Note: the PDK is modified. The flow below ran on IHP SG13G2 with a modified .lib file, in which the cells' delays, pin capacitances and power were randomly rescaled. The results are therefore not those of the original IHP SG13G2. The other PDK files (.lef, .gds, wire RC) are unchanged.

### src/rtl/agc_pkg.sv
// agc_pkg: shared register-file types and default sizes for the AGC core
package agc_pkg;
   localparam int WIDTH    = 15;
   localparam int NREGS    = 8;
   localparam int ZERO_IDX = 7;
   typedef enum logic [2:0] {R0, R1, R2, R3, R4, R5, R6, ZERO} reg_t;
endpackage

### src/rtl/agc_scoreboard_regfile_pending_counter.sv
// pending_counter: saturating per-register count of outstanding writes
module pending_counter #(
   parameter int CNT_W = 2,
   parameter int IW    = 2
) (
   input  logic             clk,
   input  logic             rst_l,
   input  logic             clear,
   input  logic [IW-1:0]    inc,
   input  logic [IW-1:0]    dec,
   output logic [CNT_W-1:0] cnt,
   output logic             ovf_pulse
);
   localparam int PMAX = 2**CNT_W - 1;
   int nxt;
   logic [CNT_W-1:0] cnt_n;
   // Whole delta applied at once; going below zero is a legal untracked write
   always_comb begin
      nxt = int'(cnt) + int'(inc) - int'(dec);
      ovf_pulse = nxt > PMAX;
      cnt_n = nxt < 0 ? '0 : ovf_pulse ? CNT_W'(PMAX) : CNT_W'(nxt);
   end
   always_ff @(posedge clk or negedge rst_l)
      if (!rst_l) cnt <= '0;
      else cnt <= clear ? '0 : cnt_n;
endmodule

### src/rtl/agc_scoreboard_regfile.sv
// agc_scoreboard_regfile: multi-port register file with pending-write scoreboard and decode stall
module agc_scoreboard_regfile
   import agc_pkg::*;
#(
   parameter int WIDTH    = agc_pkg::WIDTH,
   parameter int NREGS    = agc_pkg::NREGS,
   parameter int NRD      = 2,
   parameter int NWR      = 2,
   parameter int ZERO_IDX = agc_pkg::ZERO_IDX,
   parameter int BYPASS   = 1,
   parameter int CNT_W    = 2,
   localparam int AW      = $clog2(NREGS),
   localparam int IW      = $clog2(NWR + 1)
) (
   input  logic                      clk,
   input  logic                      rst_l,
   input  logic                      clear,
   input  logic [NWR-1:0]            wr_en,
   input  logic [NWR-1:0][AW-1:0]    wr_sel,
   input  logic [NWR-1:0][WIDTH-1:0] wr_data,
   input  logic [NWR-1:0]            rsv_en,
   input  logic [NWR-1:0][AW-1:0]    rsv_sel,
   input  logic [NRD-1:0]            rd_req,
   input  logic [NRD-1:0][AW-1:0]    rd_sel,
   output logic [NRD-1:0][WIDTH-1:0] rd_data,
   output logic [NRD-1:0]            rd_busy,
   output logic                      stall,
   output logic                      ovf
);
   logic [NREGS-1:0][WIDTH-1:0] mem;
   logic [NREGS-1:0][IW-1:0]    inc, dec;
   logic [NREGS-1:0][CNT_W-1:0] cnt;
   logic [NREGS-1:0]            ovf_p;
   // Later ports overwrite earlier ones, so the highest-indexed writer wins
   always_ff @(posedge clk or negedge rst_l)
      if (!rst_l) mem <= '0;
      else if (clear) mem <= '0;
      else
         for (int p = 0; p < NWR; p++)
            if (wr_en[p] && wr_sel[p] != AW'(ZERO_IDX)) mem[wr_sel[p]] <= wr_data[p];
   always_comb begin
      inc = '0;
      dec = '0;
      for (int r = 0; r < NREGS; r++)
         for (int p = 0; p < NWR; p++) begin
            if (r != ZERO_IDX && rsv_en[p] && rsv_sel[p] == AW'(r)) inc[r] = inc[r] + IW'(1);
            if (r != ZERO_IDX && wr_en[p] && wr_sel[p] == AW'(r)) dec[r] = dec[r] + IW'(1);
         end
   end
   for (genvar g = 0; g < NREGS; g++) begin : g_cnt
      pending_counter #(.CNT_W(CNT_W), .IW(IW)) u_cnt (
         .clk       (clk),
         .rst_l     (rst_l),
         .clear     (clear),
         .inc       (inc[g]),
         .dec       (dec[g]),
         .cnt       (cnt[g]),
         .ovf_pulse (ovf_p[g])
      );
   end
   always_ff @(posedge clk or negedge rst_l)
      if (!rst_l) ovf <= 1'b0;
      else ovf <= !clear && (ovf || |ovf_p);
   // A writeback retiring the last pending write frees the register in the same cycle
   always_comb begin
      rd_data = '0;
      rd_busy = '0;
      for (int i = 0; i < NRD; i++) begin
         rd_data[i] = mem[rd_sel[i]];
         rd_busy[i] = BYPASS != 0 ? int'(cnt[rd_sel[i]]) > int'(dec[rd_sel[i]]) : cnt[rd_sel[i]] != '0;
         if (BYPASS != 0)
            for (int p = 0; p < NWR; p++)
               if (wr_en[p] && wr_sel[p] == rd_sel[i]) rd_data[i] = wr_data[p];
         if (rd_sel[i] == AW'(ZERO_IDX)) begin
            rd_data[i] = '0;
            rd_busy[i] = 1'b0;
         end
      end
   end
   assign stall = |(rd_req & rd_busy);
endmodule

### config.mk
export PLATFORM = ihp-sg13g2
export DESIGN_NAME = agc_scoreboard_regfile
export DESIGN_NICKNAME = d
export VERILOG_FILES = /design/src/rtl/agc_pkg.sv /design/src/rtl/agc_scoreboard_regfile_pending_counter.sv /design/src/rtl/agc_scoreboard_regfile.sv
export SDC_FILE = /design/constraint.sdc
export NUM_CORES = 1
export LEC_CHECK = 0
export BUFFER_PORTS_ARGS = -buffer_cell sg13g2_buf_2
export CAP_MARGIN = 0
export CORE_UTILIZATION = 55
export CTS_CLUSTER_SIZE = 7
export DETAILED_ROUTE_END_ITERATION = 10
export LIB_FILES = /design/modified/sg13g2_stdcell_typ_1p20V_25C.lib
export PLACE_DENSITY = 0.8
export SYNTH_ARGS = -nofsm -noshare
export SYNTH_HDL_FRONTEND = slang
export SYNTH_SLANG_ARGS = --single-unit
### constraint.sdc
create_clock -name clk -period 1.55 [get_ports clk]
set_input_delay 0 -clock clk [delete_from_list [all_inputs] [get_ports clk]]
set_output_delay 0 -clock clk [all_outputs]
set_load 0.005 [all_outputs]
### ihp-sg13g2_excerpts/config.mk
# Some lines of ihp-sg13g2/config.mk
# A value set with ?= is a default, which the design's own settings replace.
export DONT_USE_CELLS += \
sg13g2_lgcp_1 \
sg13g2_sighold \
sg13g2_slgcp_1 \
sg13g2_dfrbp_2
export IO_PLACER_V ?= Metal2
export IO_PLACER_H ?= Metal3
export CORE_MARGIN ?= 17.5
export PLACE_DENSITY ?= 0.65
export MIN_ROUTING_LAYER    ?= Metal2
export MAX_ROUTING_LAYER    ?= Metal5
### ihp-sg13g2_excerpts/tech.lef
# Some lines of ihp-sg13g2/lef/sg13g2_tech.lef
LAYER Metal2
  TYPE ROUTING ;
  DIRECTION VERTICAL ;
  PITCH 0.48 ;
  WIDTH 0.20 ;
END Metal2
LAYER Metal3
  TYPE ROUTING ;
  DIRECTION HORIZONTAL ;
  PITCH 0.42 ;
  WIDTH 0.20 ;
END Metal3
LAYER Metal4
  TYPE ROUTING ;
  DIRECTION VERTICAL ;
  PITCH 0.48 ;
  WIDTH 0.20 ;
END Metal4
LAYER Metal5
  TYPE ROUTING ;
  DIRECTION HORIZONTAL ;
  PITCH 0.42 ;
  WIDTH 0.20 ;
END Metal5
# Some lines of ihp-sg13g2/lef/sg13g2_stdcell.lef
SITE CoreSite
  CLASS CORE ;
  SIZE 0.48 BY 3.78 ;
END CoreSite
### ihp-sg13g2_excerpts/setRC.tcl
# Some lines of ihp-sg13g2/setRC.tcl
# Resistance in kohm and capacitance in pF, per um of wire. Final timing uses extracted values instead.
set_layer_rc -layer Metal2 -resistance 2.53519E-03 -capacitance 1.69121E-04
set_layer_rc -layer Metal3 -resistance 1.54329E-03 -capacitance 1.82832E-04
set_layer_rc -layer Metal4 -resistance 6.31424E-04 -capacitance 1.66454E-04
set_layer_rc -layer Metal5 -resistance 6.84051E-04 -capacitance 8.57431E-05
set_wire_rc -signal -resistance 2.07259E-03 -capacitance 1.73072E-04
set_wire_rc -clock -resistance 2.48603E-03 -capacitance 1.44812E-04
### ihp-sg13g2_excerpts/modified/cells.lib
/* modified .lib (not the original values) */
/* Excerpt of the modified library that the flow read. Cells: for some kinds of gate, the type with
   the most instances after synthesis of the first run. Some cells of the worst setup path after
   synthesis of the first run are included. Some of that path's arcs have their delay table, with
   only the index points near the path's slews and loads. The other tables are samples, cut to their
   first index points. Other cells, attributes and tables are omitted. */
/* /design/modified/sg13g2_stdcell_typ_1p20V_25C.lib (modified) */
library (sg13g2_stdcell_typ_1p20V_25C) {
  delay_model : table_lookup;
  capacitive_load_unit (1,pf);
  leakage_power_unit : "1pW";
  time_unit : "1ns";
  voltage_unit : "1V";
  nom_voltage : 1.2;
  power_lut_template (POWER_7x7ds1) {
    variable_1 : input_transition_time;
    variable_2 : total_output_net_capacitance;
  }
  lu_table_template (TIMING_DELAY_7x7ds1) {
    variable_1 : input_net_transition;
    variable_2 : total_output_net_capacitance;
  }
  power_lut_template (passive_POWER_7x1ds1) {
    variable_1 : input_transition_time;
  }
  cell (sg13g2_a21oi_1) {
    area : 9.072;
    cell_leakage_power : 87.0025;
    pin (Y) {
      direction : "output";
      function : "!((A1*A2)+B1)";
      timing () {
        related_pin : "A2";
        timing_sense : negative_unate;
        timing_type : combinational;
        cell_fall (TIMING_DELAY_7x7ds1) {
          index_1 ("0.0186, 0.0966");
          index_2 ("0.001, 0.0234");
          values ( \
            "0.0424146, 0.134096", \
            "0.0703494, 0.170316" \
          );
        }
      }
    }
    pin (A1) {
      direction : "input";
      capacitance : 0.00244128;
    }
    pin (A2) {
      direction : "input";
      capacitance : 0.00247009;
    }
    pin (B1) {
      direction : "input";
      capacitance : 0.00233141;
    }
  }
  cell (sg13g2_and2_1) {
    area : 9.072;
    cell_leakage_power : 125.225;
    pin (X) {
      direction : "output";
      function : "(A*B)";
      timing () {
        related_pin : "A";
        timing_sense : positive_unate;
        timing_type : combinational;
        cell_rise (TIMING_DELAY_7x7ds1) {
          index_1 ("0.0186, 0.0966, 0.174");
          index_2 ("0.001, 0.0234, 0.039");
          values ( \
            "0.0391155, 0.0796984, 0.105483", \
            "0.0581074, 0.0992645, 0.125004", \
            "0.0705705, 0.112215, 0.138088" \
          );
        }
      }
    }
    pin (A) {
      direction : "input";
      capacitance : 0.00188149;
    }
    pin (B) {
      direction : "input";
      capacitance : 0.00187673;
    }
  }
  cell (sg13g2_buf_1) {
    area : 7.2576;
    cell_leakage_power : 133.484;
    pin (X) {
      direction : "output";
      function : "A";
    }
    pin (A) {
      direction : "input";
      capacitance : 0.00151647;
    }
  }
  cell (sg13g2_buf_4) {
    area : 14.5152;
    pin (X) {
      direction : "output";
      function : "A";
      timing () {
        related_pin : "A";
        timing_sense : positive_unate;
        timing_type : combinational;
        cell_rise (TIMING_DELAY_7x7ds1) {
          index_1 ("0.0186, 0.0966");
          index_2 ("0.001, 0.0936");
          values ( \
            "0.0637764, 0.131825", \
            "0.101306, 0.170419" \
          );
        }
      }
    }
    pin (A) {
      direction : "input";
      capacitance : 0.00248044;
    }
  }
  cell (sg13g2_dfrbpq_1) {
    area : 48.9888;
    cell_leakage_power : 536.042;
    pin (Q) {
      direction : "output";
      function : "IQ";
      timing () {
        related_pin : "CLK";
        timing_sense : non_unate;
        timing_type : rising_edge;
        cell_rise (TIMING_DELAY_7x7ds1) {
          index_1 ("0.0186, 0.0966, 0.174");
          index_2 ("0.001, 0.0234, 0.039");
          values ( \
            "0.156312, 0.221556, 0.264872", \
            "0.193883, 0.259702, 0.303134", \
            "0.219552, 0.28525, 0.328671" \
          );
        }
      }
    }
    pin (CLK) {
      direction : "input";
      capacitance : 0.00285277;
      internal_power () {
        rise_power (passive_POWER_7x1ds1) {
          index_1 ("0.0186, 0.0966");
          values ( \
            "0.00684902, 0.00660951" \
          );
        }
      }
    }
    pin (D) {
      direction : "input";
      capacitance : 0.00146221;
    }
    pin (RESET_B) {
      direction : "input";
      capacitance : 0.00523926;
    }
    ff (IQ,IQN) {
      clear : "RESET_B'";
      clocked_on : "CLK";
      next_state : "D";
    }
  }
  cell (sg13g2_inv_1) {
    area : 5.4432;
    cell_leakage_power : 38.432;
    pin (Y) {
      direction : "output";
      function : "!(A)";
      timing () {
        related_pin : "A";
        timing_sense : negative_unate;
        timing_type : combinational;
        cell_rise (TIMING_DELAY_7x7ds1) {
          index_1 ("0.0186, 0.0966");
          index_2 ("0.001, 0.0234");
          values ( \
            "0.0115162, 0.0475423", \
            "0.0223067, 0.0713322" \
          );
        }
      }
    }
    pin (A) {
      direction : "input";
      capacitance : 0.00206456;
    }
  }
  cell (sg13g2_mux2_1) {
    area : 18.144;
    cell_leakage_power : 174.901;
    pin (X) {
      direction : "output";
      function : "(!S*A0)+(S*A1)";
      timing () {
        related_pin : "A0";
        timing_sense : positive_unate;
        timing_type : combinational;
        cell_rise (TIMING_DELAY_7x7ds1) {
          index_1 ("0.0186, 0.0966");
          index_2 ("0.001, 0.0234, 0.039");
          values ( \
            "0.0583219, 0.110455, 0.143224", \
            "0.0845385, 0.136917, 0.169757" \
          );
        }
      }
      internal_power () {
        related_pin : "S";
        rise_power (POWER_7x7ds1) {
          index_1 ("0.0186, 0.0966");
          index_2 ("0.001, 0.0234, 0.039");
          values ( \
            "0.00508299, 0.00529613, 0.00531153", \
            "0.00503184, 0.00523417, 0.00526687" \
          );
        }
      }
    }
    pin (A0) {
      direction : "input";
      capacitance : 0.00189077;
    }
    pin (A1) {
      direction : "input";
      capacitance : 0.00196153;
    }
    pin (S) {
      direction : "input";
      capacitance : 0.00343421;
    }
  }
  cell (sg13g2_nand2_1) {
    area : 7.2576;
    cell_leakage_power : 68.2463;
    pin (Y) {
      direction : "output";
      function : "!(A*B)";
    }
    pin (A) {
      direction : "input";
      capacitance : 0.00207787;
    }
    pin (B) {
      direction : "input";
      capacitance : 0.00214425;
    }
  }
  cell (sg13g2_nand2_2) {
    area : 10.8864;
    pin (Y) {
      direction : "output";
      function : "!(A*B)";
      timing () {
        related_pin : "A";
        timing_sense : negative_unate;
        timing_type : combinational;
        cell_fall (TIMING_DELAY_7x7ds1) {
          index_1 ("0.0186, 0.0966");
          index_2 ("0.001, 0.0468, 0.078");
          values ( \
            "0.0227624, 0.105359, 0.159888", \
            "0.0399046, 0.139306, 0.194497" \
          );
        }
      }
    }
    pin (A) {
      direction : "input";
      capacitance : 0.00402597;
    }
    pin (B) {
      direction : "input";
      capacitance : 0.00411345;
    }
  }
  cell (sg13g2_nand3_1) {
    area : 9.072;
    pin (Y) {
      direction : "output";
      function : "!(A*B*C)";
      timing () {
        related_pin : "C";
        timing_sense : negative_unate;
        timing_type : combinational;
        cell_rise (TIMING_DELAY_7x7ds1) {
          index_1 ("0.0186, 0.0966");
          index_2 ("0.001, 0.0234");
          values ( \
            "0.025737, 0.0786332", \
            "0.050638, 0.114465" \
          );
        }
      }
    }
    pin (A) {
      direction : "input";
      capacitance : 0.00207343;
    }
    pin (B) {
      direction : "input";
      capacitance : 0.00216683;
    }
    pin (C) {
      direction : "input";
      capacitance : 0.002145;
    }
  }
  cell (sg13g2_nor2_1) {
    area : 7.2576;
    cell_leakage_power : 55.5587;
    pin (Y) {
      direction : "output";
      function : "!(A+B)";
      internal_power () {
        related_pin : "B";
        rise_power (POWER_7x7ds1) {
          index_1 ("0.0186, 0.0966");
          index_2 ("0.001, 0.0234");
          values ( \
            "0.00130969, 0.00155465", \
            "0.00126078, 0.00140614" \
          );
        }
      }
    }
    pin (A) {
      direction : "input";
      capacitance : 0.00297987;
    }
    pin (B) {
      direction : "input";
      capacitance : 0.00286068;
    }
  }
  cell (sg13g2_nor2b_2) {
    area : 12.7008;
    pin (Y) {
      direction : "output";
      function : "!(A+!B_N)";
      timing () {
        related_pin : "B_N";
        timing_sense : positive_unate;
        timing_type : combinational;
        cell_rise (TIMING_DELAY_7x7ds1) {
          index_1 ("0.0186, 0.0966, 0.174");
          index_2 ("0.001, 0.0468, 0.078");
          values ( \
            "0.0667737, 0.181885, 0.258213", \
            "0.0990964, 0.214308, 0.290878", \
            "0.120556, 0.236441, 0.312982" \
          );
        }
      }
    }
    pin (A) {
      direction : "input";
      capacitance : 0.00555822;
    }
    pin (B_N) {
      direction : "input";
      capacitance : 0.00262686;
    }
  }
  cell (sg13g2_nor4_1) {
    area : 10.8864;
    pin (Y) {
      direction : "output";
      function : "!(A+B+C+D)";
      timing () {
        related_pin : "B";
        timing_sense : negative_unate;
        timing_type : combinational;
        cell_rise (TIMING_DELAY_7x7ds1) {
          index_1 ("0.0186, 0.0966");
          index_2 ("0.001, 0.0234");
          values ( \
            "0.094327, 0.321144", \
            "0.11563, 0.343491" \
          );
        }
      }
    }
    pin (A) {
      direction : "input";
      capacitance : 0.00292701;
    }
    pin (B) {
      direction : "input";
      capacitance : 0.00294294;
    }
    pin (C) {
      direction : "input";
      capacitance : 0.00291288;
    }
    pin (D) {
      direction : "input";
      capacitance : 0.00277594;
    }
  }
  cell (sg13g2_o21ai_1) {
    area : 9.072;
    cell_leakage_power : 150.702;
    pin (Y) {
      direction : "output";
      function : "!((A1+A2)*B1)";
      timing () {
        related_pin : "A2";
        timing_sense : negative_unate;
        timing_type : combinational;
        cell_fall (TIMING_DELAY_7x7ds1) {
          index_1 ("0.0186, 0.0966, 0.174");
          index_2 ("0.001, 0.0234");
          values ( \
            "0.0322444, 0.109612", \
            "0.0513038, 0.138368", \
            "0.0617225, 0.162075" \
          );
        }
      }
    }
    pin (A1) {
      direction : "input";
      capacitance : 0.00256238;
    }
    pin (A2) {
      direction : "input";
      capacitance : 0.00253886;
    }
    pin (B1) {
      direction : "input";
      capacitance : 0.00243932;
    }
  }
  cell (sg13g2_or2_1) {
    area : 9.072;
    cell_leakage_power : 104.554;
    pin (X) {
      direction : "output";
      function : "(A+B)";
      timing () {
        related_pin : "A";
        timing_sense : positive_unate;
        timing_type : combinational;
        cell_rise (TIMING_DELAY_7x7ds1) {
          index_1 ("0.0186, 0.0966");
          index_2 ("0.001, 0.0234, 0.039");
          values ( \
            "0.05073, 0.110107, 0.149197", \
            "0.0841774, 0.144025, 0.183163" \
          );
        }
      }
    }
    pin (A) {
      direction : "input";
      capacitance : 0.00246875;
    }
    pin (B) {
      direction : "input";
      capacitance : 0.00229712;
    }
  }
  cell (sg13g2_xnor2_1) {
    area : 14.5152;
    cell_leakage_power : 181.133;
    pin (Y) {
      direction : "output";
      function : "!(A^B)";
      timing () {
        related_pin : "A";
        timing_sense : non_unate;
        timing_type : combinational;
        cell_rise (TIMING_DELAY_7x7ds1) {
          index_1 ("0.0186, 0.0966, 0.174");
          index_2 ("0.001, 0.0234");
          values ( \
            "0.0375333, 0.128626", \
            "0.0565371, 0.150822", \
            "0.0683426, 0.169993" \
          );
        }
      }
    }
    pin (A) {
      direction : "input";
      capacitance : 0.00410391;
    }
    pin (B) {
      direction : "input";
      capacitance : 0.00371447;
    }
  }
}
(results with the modified .lib)
Use of the excerpt's cells after synthesis of the first run
- instances and area (library cell ; number ; total area (µm²)):
    nor2_1 ; 316 ; 2293.4
    buf_1 ; 150 ; 1088.6
    dfrbpq_1 ; 136 ; 6662.5
    mux2_1 ; 113 ; 2050.3
    nand2_1 ; 74 ; 537.1
    o21ai_1 ; 69 ; 626.0
    a21oi_1 ; 61 ; 553.4
    nand3_1 ; 45 ; 408.2
    xnor2_1 ; 24 ; 348.4
    inv_1 ; 22 ; 119.8
    and2_1 ; 12 ; 108.9
    or2_1 ; 10 ; 90.7
    nor2b_2 ; 6 ; 76.2
    nor4_1 ; 4 ; 43.5
    buf_4 ; 3 ; 43.5
    nand2_2 ; 1 ; 10.9
    other types (18) ; 351 ; 5384.7
    total ; 1397 ; 20446.1

Cell delays on the worst setup path before layout of the first run
Ideal clock, no wire load.
- path kind: input to register
- arrival at the input port: 0.0000 ns
- arc by arc (library cell ; arc ; transitions ; input transition (ns) ; fanout ; load capacitance (pF) ; cell delay (ns)):
    buf_4 ; A to X ; rise to rise ; 0.0000 ; 7 ; 0.0260 ; 0.0731
    nor2b_2 ; B_N to Y ; rise to rise ; 0.0380 ; 4 ; 0.0087 ; 0.0941
    nor2b_1 ; B_N to Y ; rise to rise ; 0.0464 ; 1 ; 0.0018 ; 0.0752
    buf_2 ; A to X ; rise to rise ; 0.0347 ; 8 ; 0.0233 ; 0.0883
    nand2_2 ; A to Y ; rise to fall ; 0.0530 ; 6 ; 0.0147 ; 0.0572
    a21oi_1 ; A2 to Y ; fall to rise ; 0.0496 ; 1 ; 0.0027 ; 0.0739
    o21ai_1 ; A2 to Y ; rise to fall ; 0.0517 ; 2 ; 0.0044 ; 0.0528
    nand3_1 ; C to Y ; fall to rise ; 0.0404 ; 1 ; 0.0021 ; 0.0354
    nand4_1 ; A to Y ; rise to fall ; 0.0268 ; 1 ; 0.0030 ; 0.0620
    nor4_1 ; B to Y ; fall to rise ; 0.0595 ; 1 ; 0.0025 ; 0.1208
    a21oi_1 ; A2 to Y ; rise to fall ; 0.0920 ; 1 ; 0.0015 ; 0.0708
- arrival time: 0.8036 ns
- data required time: 1.4240 ns
- path slack: 0.6204 ns

(results with the modified .lib)
==> out/qor.csv, run 1 <==
metric;value;unit
core region area;0.0364;mm^2
max-fanout violation count;1;
WL final;53900;um
pre-CTS WS;0.325;ns
gr usage total;13.6;%
number of cells on the critical path;8;
layout overhead on the synthesized area;13.4;%
worst skew pair latency;0.28;ns
Worst Max-Slew Pin Slew;0.361;ns
Setup TNS;0;ns
gr ovfl total;0;
Final HPWL DP;40300;um
Critical R2R Capture;ovf$_DFF_PN0_;
Hold Vio Cnt, Final;0;
min cycle time layout;1.35;ns
CTS root buf;buf_8;
Clock Skew;0.00255;ns
DRT Metal2 WL;25200;um
slowest stage cell, crit path;dfrbpq_1;
FP Rows;50;
status;complete, but fails checks;
initial core utilization;56.2;%
flops & latches, synth;136;
violated checks;max-fanout violations;
post-synthesis sequential area ratio;32.6;%
Buf/Inv on CP;1;
max_cap viols;0;
Leakage;966;nW
Top delay family on crit path;compound AO/OA/AOI/OAI gates;
Yosys cell types;34;
critical path class;reg -> out;
Cell Chain, Critical Path;mux4_1, nand2_1, nor4_2, o21ai_1, a21oi_1, mux2_1, a21o_1, buf_2;
Worst Path Max Fanout;8;
Finished Layout Cells;1581;
I/O Buffers;90;
largest net degree at the start of global routing;17;
syn_nets;1454;
WL Metal4;5120;um
RSZ-0062 raised after global routing;no;
Avg WL per Cell;34.1;um
Hold Path Class;in -> reg;
share of the synthesized area in the top cell type;32.6;%
R2R depth;7;
setup violators final;0;
multi-input logic area;0.0122;mm^2
Worst setup endpoint;stall;
initial antenna violation count;0;
Routed Antenna Nets;0;
layout cell share with drive strength beyond 1;10.6;%
H-tree depth;5;
worst r2r src;g_cnt[5].u_cnt.cnt[0]$_DFF_PN0_;
worst relative slew slack;85.6;%
Final Slew Violations;0;
Final period util;87.2;%
CTS Buf Count;49;
max incr delay on CP;0.25;ns
Post-Syn Area per Cell;14.6;um^2
post-DR vias/cell;7.26;
VDD IR max;7.83;mV
top post-synthesis cells by area;dfrbpq_1 (33%), mux4_1 (12%), nor2_1 (11%);
detailed-route DRC error count;0;
fillcell total;1802;
Reg clk slew, reported paths;0.02;ns
Metal3 Routed Length;23400;um
CTS tree;done;
worst setup margin;0.198;ns
CP Data Required Time;1.55;ns
TAP cells;0;
Ports;91;
vias in the first global route;10905;
Worst Setup SP;g_cnt[4].u_cnt.cnt[0]$_DFF_PN0_;
Die H;228;um
full die area;0.0519;mm^2
Syn Inst Count;1397;
via count;11482;
antenna diode count;0;
R2R setup slack;0.55;ns
placed insts;1502;
first-pass GRT wire length;80700;um
Most used DFF post-synth;dfrbpq_1;
clock buffer depth;3;
Worst Setup End Kind;output pin;
WP data arrival;1.35;ns
area leader, netlist;dfrbpq_1;
clock sink count;136;
Die W;228;um
Power Density;368;mW/mm^2
RD Place Congestion;0.506;
most common cell in the synthesized netlist;nor2_1;
first-pass detailed-route iteration total;6;
Max Fclk;740;MHz
1st-iter DRT viols;1088;
Reg area;0.00666;mm^2
Post-synth top cells;nor2_1 (316), buf_1 (150), dfrbpq_1 (136);
Ys Warns;1;
Synth Cell Area;0.0204;mm^2
startpoint types;flip-flop;
fin nets;1632;
## layer usage
layer	up-vias	GRT usage, %	share of wire, %
Metal2	5425	33.6	47
Metal5	-	0	0.43
Metal1	5320	-	-
Metal4	22	1.15	9.5
Metal3	715	21.1	43
## state kept, by name (all words and copies together), names as in the netlist
name,flops
g_cnt.u_cnt.cnt,15
ovf,1
mem,120
## worst min-delay path by stage
stage | from | to | slack, ns | depth (start not counted)
floorplan | rd_req[0] | stall | 0.08 | 1
global placement | wr_data[23] | mem[8]$_DFF_PN0_ | 0.17 | 3
detailed placement | wr_data[20] | mem[5]$_DFF_PN0_ | 0.18 | 3
CTS | wr_sel[3] | mem[86]$_DFF_PN0_ | 0.01 | 4
global route | wr_en[1] | mem[86]$_DFF_PN0_ | 0.02 | 4
finish | wr_sel[3] | mem[81]$_DFF_PN0_ | 0.03 | 4
## metrics by stage
step	power (mW)	utilization, %	cell area [um^2]	hold slack [ns]
final	8.52	63.7	23200	0.0319
after global routing	8.78	63.7	23200	0.0235
after CTS	8.47	63.7	23200	0.0138
after detailed placement	4.24	58.3	21200	0.180
after global placement	4.21	58.3	21200	0.172
after floorplan	3.81	-	20400	0.0823
## what timing repair did
item / CTS / global route
gates resized for setup: 0 / 0
hold endpoints to repair: 29 / 0
hold buffers: 22 / 0
setup buffers: 0 / 0
## worst register-to-register path: cells and delay by family (launching register included)
family / cells / stage delay, ns
DFF: 1 / 0.17
AOI/OAI and AO/OA: 4 / 0.49
and+or+nand+nor: 1 / 0.05
buffers and inverters: 2 / 0.15
## power breakdown
group | internal (mW) | switching (mW) | total [mW]
Sequential | 3.06 | 0.0675 | 3.13
Clock | 3.03 | 1.19 | 4.23
Combinational | 0.463 | 0.704 | 1.17
## cells by family (layout without fill, tap and decap cells)
kind of cell | after synthesis | after routing | share of synthesized area, %
AND/OR/NAND/NOR | 697 | 697 | 28.2
buffers and inverters | 200 | 384 | 7.84
flip-flops | 136 | 136 | 32.6
multiplexers | 176 | 176 | 21.8
XOR/XNOR | 26 | 26 | 1.85
AO/OA/AOI/OAI | 162 | 162 | 7.76
## placed cells by master, fill, tap and decap left out, types with 22 or more instances in the layout
master	synthesis	layout
buf_1	150	182
inv_1	22	22
a21oi_1	61	61
nand3_1	45	45
nand2b_1	41	41
dfrbpq_1	136	136
o21ai_1	69	69
nor2_1	316	316
mux2_1	113	113
buf_8	6	33
buf_2	18	101
dlygate4sd3_1	0	22
nor2b_1	29	29
mux4_1	63	63
xnor2_1	24	24
nand2_1	74	74
nor3_1	122	122
## area by class of cell
class / instances / share of cell area [%]
Clock buffer: 57 / 6.99
Inverter: 22 / 0.517
Multi-Input combinational cell: 1061 / 52.6
Sequential cell: 136 / 28.7
Timing Repair Buffer: 305 / 11.2
(Power assumes the default switching activity.)
==> run 2: changes to the inputs <==
--- a/config.mk
+++ b/config.mk
@@ -11,7 +11,7 @@
 export CTS_CLUSTER_SIZE = 7
 export DETAILED_ROUTE_END_ITERATION = 10
 export LIB_FILES = /design/modified/sg13g2_stdcell_typ_1p20V_25C.lib
-export PLACE_DENSITY = 0.8
+export PLACE_DENSITY = 0.75
 export SYNTH_ARGS = -nofsm -noshare
 export SYNTH_HDL_FRONTEND = slang
 export SYNTH_SLANG_ARGS = --single-unit
(results with the modified .lib)
==> run 2 against run 1 <==
Against the previous run: the run still ends with max-fanout violations unresolved; largest cell class unchanged; worst setup slack worse by 0.044 ns; via count fell by 1.3%; die area did not move; highest routed layer unchanged; routed wire length grew 0.19%; critical endpoint unchanged; sequential share of layout area decreased by 0.094 points; critical path type unchanged.
==> out/qor.csv, run 2 (synthesized netlist as in run 1, its figures left out) <==
metric;value;unit
status;complete, but fails checks;
violated checks;max-fanout violations;
Clock Skew;0.00605;ns
worst relative slew slack;81.4;%
Ports;91;
max incr delay on CP;0.29;ns
worst r2r src;g_cnt[4].u_cnt.cnt[0]$_DFF_PN0_;
CTS root buf;buf_8;
Die H;228;um
via count;11329;
Metal3 Routed Length;24300;um
DP Area;0.0212;mm^2
DR top layer;Metal5;
I/O Buffers;90;
H-tree depth;5;
Final period util;90.1;%
critical path class;reg -> out;
commonest cells after routing, fill and taps aside;nor2_1 (316), buf_1 (187), dfrbpq_1 (136);
detailed-route DRC error count;0;
Buf/Inv on CP;1;
max_cap viols;0;
Setup TNS;0;ns
Flop pwr share;36.7;%
share of power burned in the clock network;49.7;%
1st-iter DRT viols;930;
Worst Setup End Kind;output pin;
Final Slew Violations;0;
Leakage;947;nW
fin nets;1639;
gr ovfl total;0;
Worst Max-Slew Pin Slew;0.468;ns
CTS Buf Count;49;
first-pass detailed-route iteration total;5;
FP Rows;50;
post-CTS setup buffers;0;
core region area;0.0364;mm^2
Worst Path Max Fanout;8;
Combinational Power Share;13.6;%
worst skew pair latency;0.29;ns
clock buffer depth;3;
largest net degree at the start of global routing;17;
VDD IR max;12.0;mV
min cycle time layout;1.40;ns
Max Fclk;716;MHz
initial antenna violation count;0;
setup violators final;0;
Net Sw Power;1.97;mW
max reg flops;120;
slowest stage cell, crit path;dfrbpq_1;
Top delay family on crit path;flip-flops;
first-pass GRT wire length;81100;um
Cell Chain, Critical Path;mux4_1, nand2_1, nor4_2, o21ai_1, a21oi_1, mux2_1, a21o_1, buf_2;
Routed Antenna Nets;0;
layout cell share with drive strength beyond 1;10.5;%
antenna diode count;0;
commonest non-fill, non-tap cell in the layout;nor2_1;
Largest Register;mem;
RD Place Congestion;0.520;
max-fanout violation count;1;
WP data arrival;1.40;ns
Worst Setup SP;g_cnt[4].u_cnt.cnt[0]$_DFF_PN0_;
Hold Vio Cnt, Final;0;
WL Metal4;4170;um
CTS tree;done;
Switching Fraction;23.1;%
WL final;54000;um
clock sink count;136;
Reg clk slew, reported paths;0.02;ns
Die W;228;um
RSZ-0062 raised after global routing;no;
top flop regs;mem x120, g_cnt.u_cnt.cnt x15, ovf x1;
CP Data Required Time;1.55;ns
full die area;0.0519;mm^2
initial core utilization;56.2;%
Final HPWL DP;40700;um
vias in the first global route;11048;
Avg WL per Cell;34.0;um
Hold Path Class;in -> reg;
HP Start;rsv_en[1];
startpoint types;flip-flop;
TAP cells;0;
Power Density;367;mW/mm^2
DRT Metal2 WL;25400;um
layout overhead on the synthesized area;13.7;%
post-DR vias/cell;7.13;
final instance area;0.0233;mm^2
Internal;6.57;mW
gr usage total;13.6;%
## run 2: power by group through the flow
stage / Combinational, mW / Clock [mW] / Sequential (mW)
3_3_place_gp: 1.08 / 0 / 3.14
3_5_place_dp: 1.09 / 0 / 3.15
2_1_floorplan: 0.696 / 0 / 3.11
4_1_cts: 1.14 / 4.22 / 3.13
6_report: 1.16 / 4.24 / 3.13
5_1_grt: 1.26 / 4.41 / 3.14
## run 2: what timing repair did
action	in CTS	in global routing
hold buffers	25	0
endpoints found under the hold margin	33	0
resized for setup	0	0
## run 2: per-stage QoR
step | worst slack (ns) | instances | total power [mW] | utilization [%] | hold slack, ns
final | 0.154 | 1588 | 8.54 | 63.9 | 0.0209
after global routing | 0.0695 | 1588 | 8.81 | 63.9 | 0.0174
after CTS | 0.182 | 1588 | 8.49 | 63.9 | 0.00335
after detailed placement | 0.297 | 1506 | 4.24 | 58.4 | 0.162
after global placement | 0.360 | 1506 | 4.22 | 58.4 | 0.158
after floorplan | 0.620 | 1397 | 3.81 | - | 0.0823
## run 2: layer usage
metal	GRT usage (%)	vias up
Metal2	33.2	5352
Metal5	0.0741	-
Metal3	21.7	620
Metal4	0.775	17
Metal1	-	5340
## run 2: final timing paths
| kind | endpoint | slack (ns) | cells past startpoint |
|---|---|---|---|
| max | stall | 0.15 | 8 |
| min | g_cnt[4].u_cnt.cnt[1]$_DFF_PN0_ | 0.02 | 4 |
| max reg2reg | ovf$_DFF_PN0_ | 0.39 | 6 |
| min reg2reg | mem[105]$_DFF_PN0_ | 0.26 | 1 |
| max in group asynchronous | g_cnt[5].u_cnt.cnt[1]$_DFF_PN0_ | 0.69 | 5 |
| min in group asynchronous | mem[14]$_DFF_PN0_ | 0.29 | 2 |
## run 2: final cells by class
cell class	count	area (um^2)
Inverter	22	120
Fill cell	1874	13100
Multi-Input combinational cell	1061	12200
Sequential cell	136	6660
Timing Repair Buffer	312	2670
Clock buffer	57	1620
## run 2: tightest hold or removal path, delay by kind of cell
kind / cells / cell delay, ns
buf+inv: 1 / 0.06
simple gates: 3 / 0.20
==> run 3: changes to the inputs <==
--- a/config.mk
+++ b/config.mk
@@ -6,12 +6,14 @@
 export NUM_CORES = 1
 export LEC_CHECK = 0
 export BUFFER_PORTS_ARGS = -buffer_cell sg13g2_buf_2
-export CAP_MARGIN = 0
-export CORE_UTILIZATION = 55
+export CAP_MARGIN = 20
+export CELL_PAD_IN_SITES_DETAIL_PLACEMENT = 1
+export CELL_PAD_IN_SITES_GLOBAL_PLACEMENT = 2
+export CORE_UTILIZATION = 44
 export CTS_CLUSTER_SIZE = 7
 export DETAILED_ROUTE_END_ITERATION = 10
 export LIB_FILES = /design/modified/sg13g2_stdcell_typ_1p20V_25C.lib
-export PLACE_DENSITY = 0.75
+export PLACE_DENSITY_LB_ADDON = 0.1
 export SYNTH_ARGS = -nofsm -noshare
 export SYNTH_HDL_FRONTEND = slang
 export SYNTH_SLANG_ARGS = --single-unit
(results with the modified .lib)
==> run 3 against run 2 <==
Against the previous run: the run still ends with max-fanout violations unresolved; clock skew shrank 0.0027 ns; critical path depth grew 4; sequential power is essentially flat; sequential share of layout area shrank 0.10 points; sequential cell count is the same; via count shrank 4.2%; fmax grew 1.9%; register-to-register slack gained 0.16 ns; total power grew 1.3%; first-iteration DRC count shrank 28%; final area grew 0.37%; worst hold slack lost 0.0044 ns; largest cell class unchanged; largest power group unchanged; highest routed layer is now Metal4.
==> out/qor.csv, run 3 (synthesized netlist as in run 1, its figures left out) <==
metric;value;unit
max-fanout violation count;1;
1st-iter DRT viols;667;
I/O Buffers;90;
FP Rows;56;
commonest non-fill, non-tap cell in the layout;nor2_1;
Final HPWL DP;47700;um
full die area;0.0628;mm^2
Die H;251;um
Avg WL per Cell;39.3;um
final total power;8.65;mW
Worst Path Max Fanout;8;
largest net degree at the start of global routing;17;
Hold WS;0.0165;ns
layout overhead on the synthesized area;14.2;%
RD Place Congestion;0.494;
commonest cells after routing, fill and taps aside;nor2_1 (316), buf_1 (189), dfrbpq_1 (136);
clock sink count;136;
DR top layer;Metal4;
WL Metal4;1460;um
Buf/Inv on CP;3;
gr ovfl total;0;
violated checks;max-fanout violations;
first-pass GRT wire length;92100;um
worst relative slew slack;80.0;%
pre-CTS WS;0.198;ns
Routed Antenna Nets;0;
Top delay family on crit path;simple AND/OR/NAND/NOR gates;
Setup TNS;0;ns
RSZ-0062 raised after global routing;no;
WL final;62700;um
Power Density;370;mW/mm^2
max_cap viols;0;
clock buffer depth;3;
max reg flops;120;
CTS Buf Count;49;
final instance area;0.0233;mm^2
TAP cells;0;
Hold Path Class;in -> reg;
fin nets;1648;
first-pass detailed-route iteration total;4;
Ports;91;
CTS tree;done;
Hold Vio Cnt, Final;0;
Metal3 Routed Length;29600;um
Worst Setup End Kind;output pin;
Die W;251;um
Largest Register;mem;
antenna diode count;0;
fillcell total;3145;
layout cell share with drive strength beyond 1;10.8;%
vias in the first global route;11598;
post-DR vias/cell;6.80;
DP Area;0.0213;mm^2
Clock Skew;0.00332;ns
core region area;0.0455;mm^2
Cell Chain, Critical Path;buf_2, nor2b_2, buf_1, nand2_1, xnor2_1, nand4_1, nand4_1, nor3_1, o21ai_1, mux2_1, a21o_1, buf_2;
slowest stage cell, crit path;nand2_1;
detailed-route DRC error count;0;
VDD IR max;4.93;mV
startpoint types;input port;
worst setup margin;0.180;ns
DRT Metal2 WL;31700;um
CP Data Required Time;1.55;ns
top flop regs;mem x120, g_cnt.u_cnt.cnt x15, ovf x1;
min cycle time layout;1.37;ns
Reg clk slew, reported paths;0.03;ns
Leakage;1360;nW
Max Fclk;730;MHz
critical path class;in -> out;
initial core utilization;44.9;%
CTS root buf;buf_8;
worst skew pair latency;0.28;ns
via count;10854;
Final period util;88.4;%
WP data arrival;1.37;ns
setup violators final;0;
status;complete, but fails checks;
Final Slew Violations;0;
max incr delay on CP;0.24;ns
initial antenna violation count;0;
Worst Max-Slew Pin Slew;0.501;ns
gr usage total;13.2;%
H-tree depth;5;
run 3: final timing paths:
path                                                       from                               to  slack [ns]  cells after the start
worst max-delay path                                   wr_en[1]                            stall        0.18                     12
worst min-delay path                                 rsv_sel[3]  g_cnt[3].u_cnt.cnt[0]$_DFF_PN0_        0.02                      4
worst max register to register  g_cnt[5].u_cnt.cnt[0]$_DFF_PN0_                    ovf$_DFF_PN0_        0.55                      8
worst min register to register               mem[112]$_DFF_PN0_               mem[112]$_DFF_PN0_        0.27                      1
max in group asynchronous                                 rst_l                mem[10]$_DFF_PN0_        0.64                      5
min in group asynchronous                                 rst_l  g_cnt[2].u_cnt.cnt[0]$_DFF_PN0_        0.33                      2
run 3: worst register-to-register path, delay by kind of cell, from the launching register on:
family / cells / stage delay, ns
flops: 1 / 0.19
simple gates: 1 / 0.04
buf+inv: 3 / 0.28
compound gates: 4 / 0.37
run 3: what timing repair did:
item                      in CTS  in global routing
gates resized for setup        0                  0
hold endpoints to repair      39                  0
hold buffers                  26                  0
setup buffers                  0                  0
run 3: final cells by class:
type | count | area, um^2 | share of cell area (%)
inverters | 22 | 120 | 0.513
clock buffers | 57 | 1620 | 6.94
repair buffers | 321 | 2760 | 11.8
flip-flops and latches | 136 | 6660 | 28.5
multi-input cells | 1061 | 12200 | 52.2
run 3: routing by layer:
layer   vias up  global-route usage [%]
Metal1     5353                       -
Metal2     5297                    31.0
Metal3      204                    22.5
Metal4        0                   0.104
Metal5        -                       0
run 3: where the power goes:
| part | internal, mW | total, mW | switching [mW] |
|---|---|---|---|
| clock | 3.04 | 4.30 | 1.27 |
| sequential | 3.06 | 3.13 | 0.0638 |
| combinational | 0.472 | 1.22 | 0.744 |
| total | 6.57 | 8.65 | 2.07 |
run 3: through the flow:
| step | utilization [%] | std cells |
|---|---|---|
| floorplan | - | 1397 |
| global placement | 46.8 | 1514 |
| detailed placement | 46.8 | 1514 |
| CTS | 51.3 | 1597 |
| global route | 51.3 | 1597 |
| finish | 51.3 | 1597 |
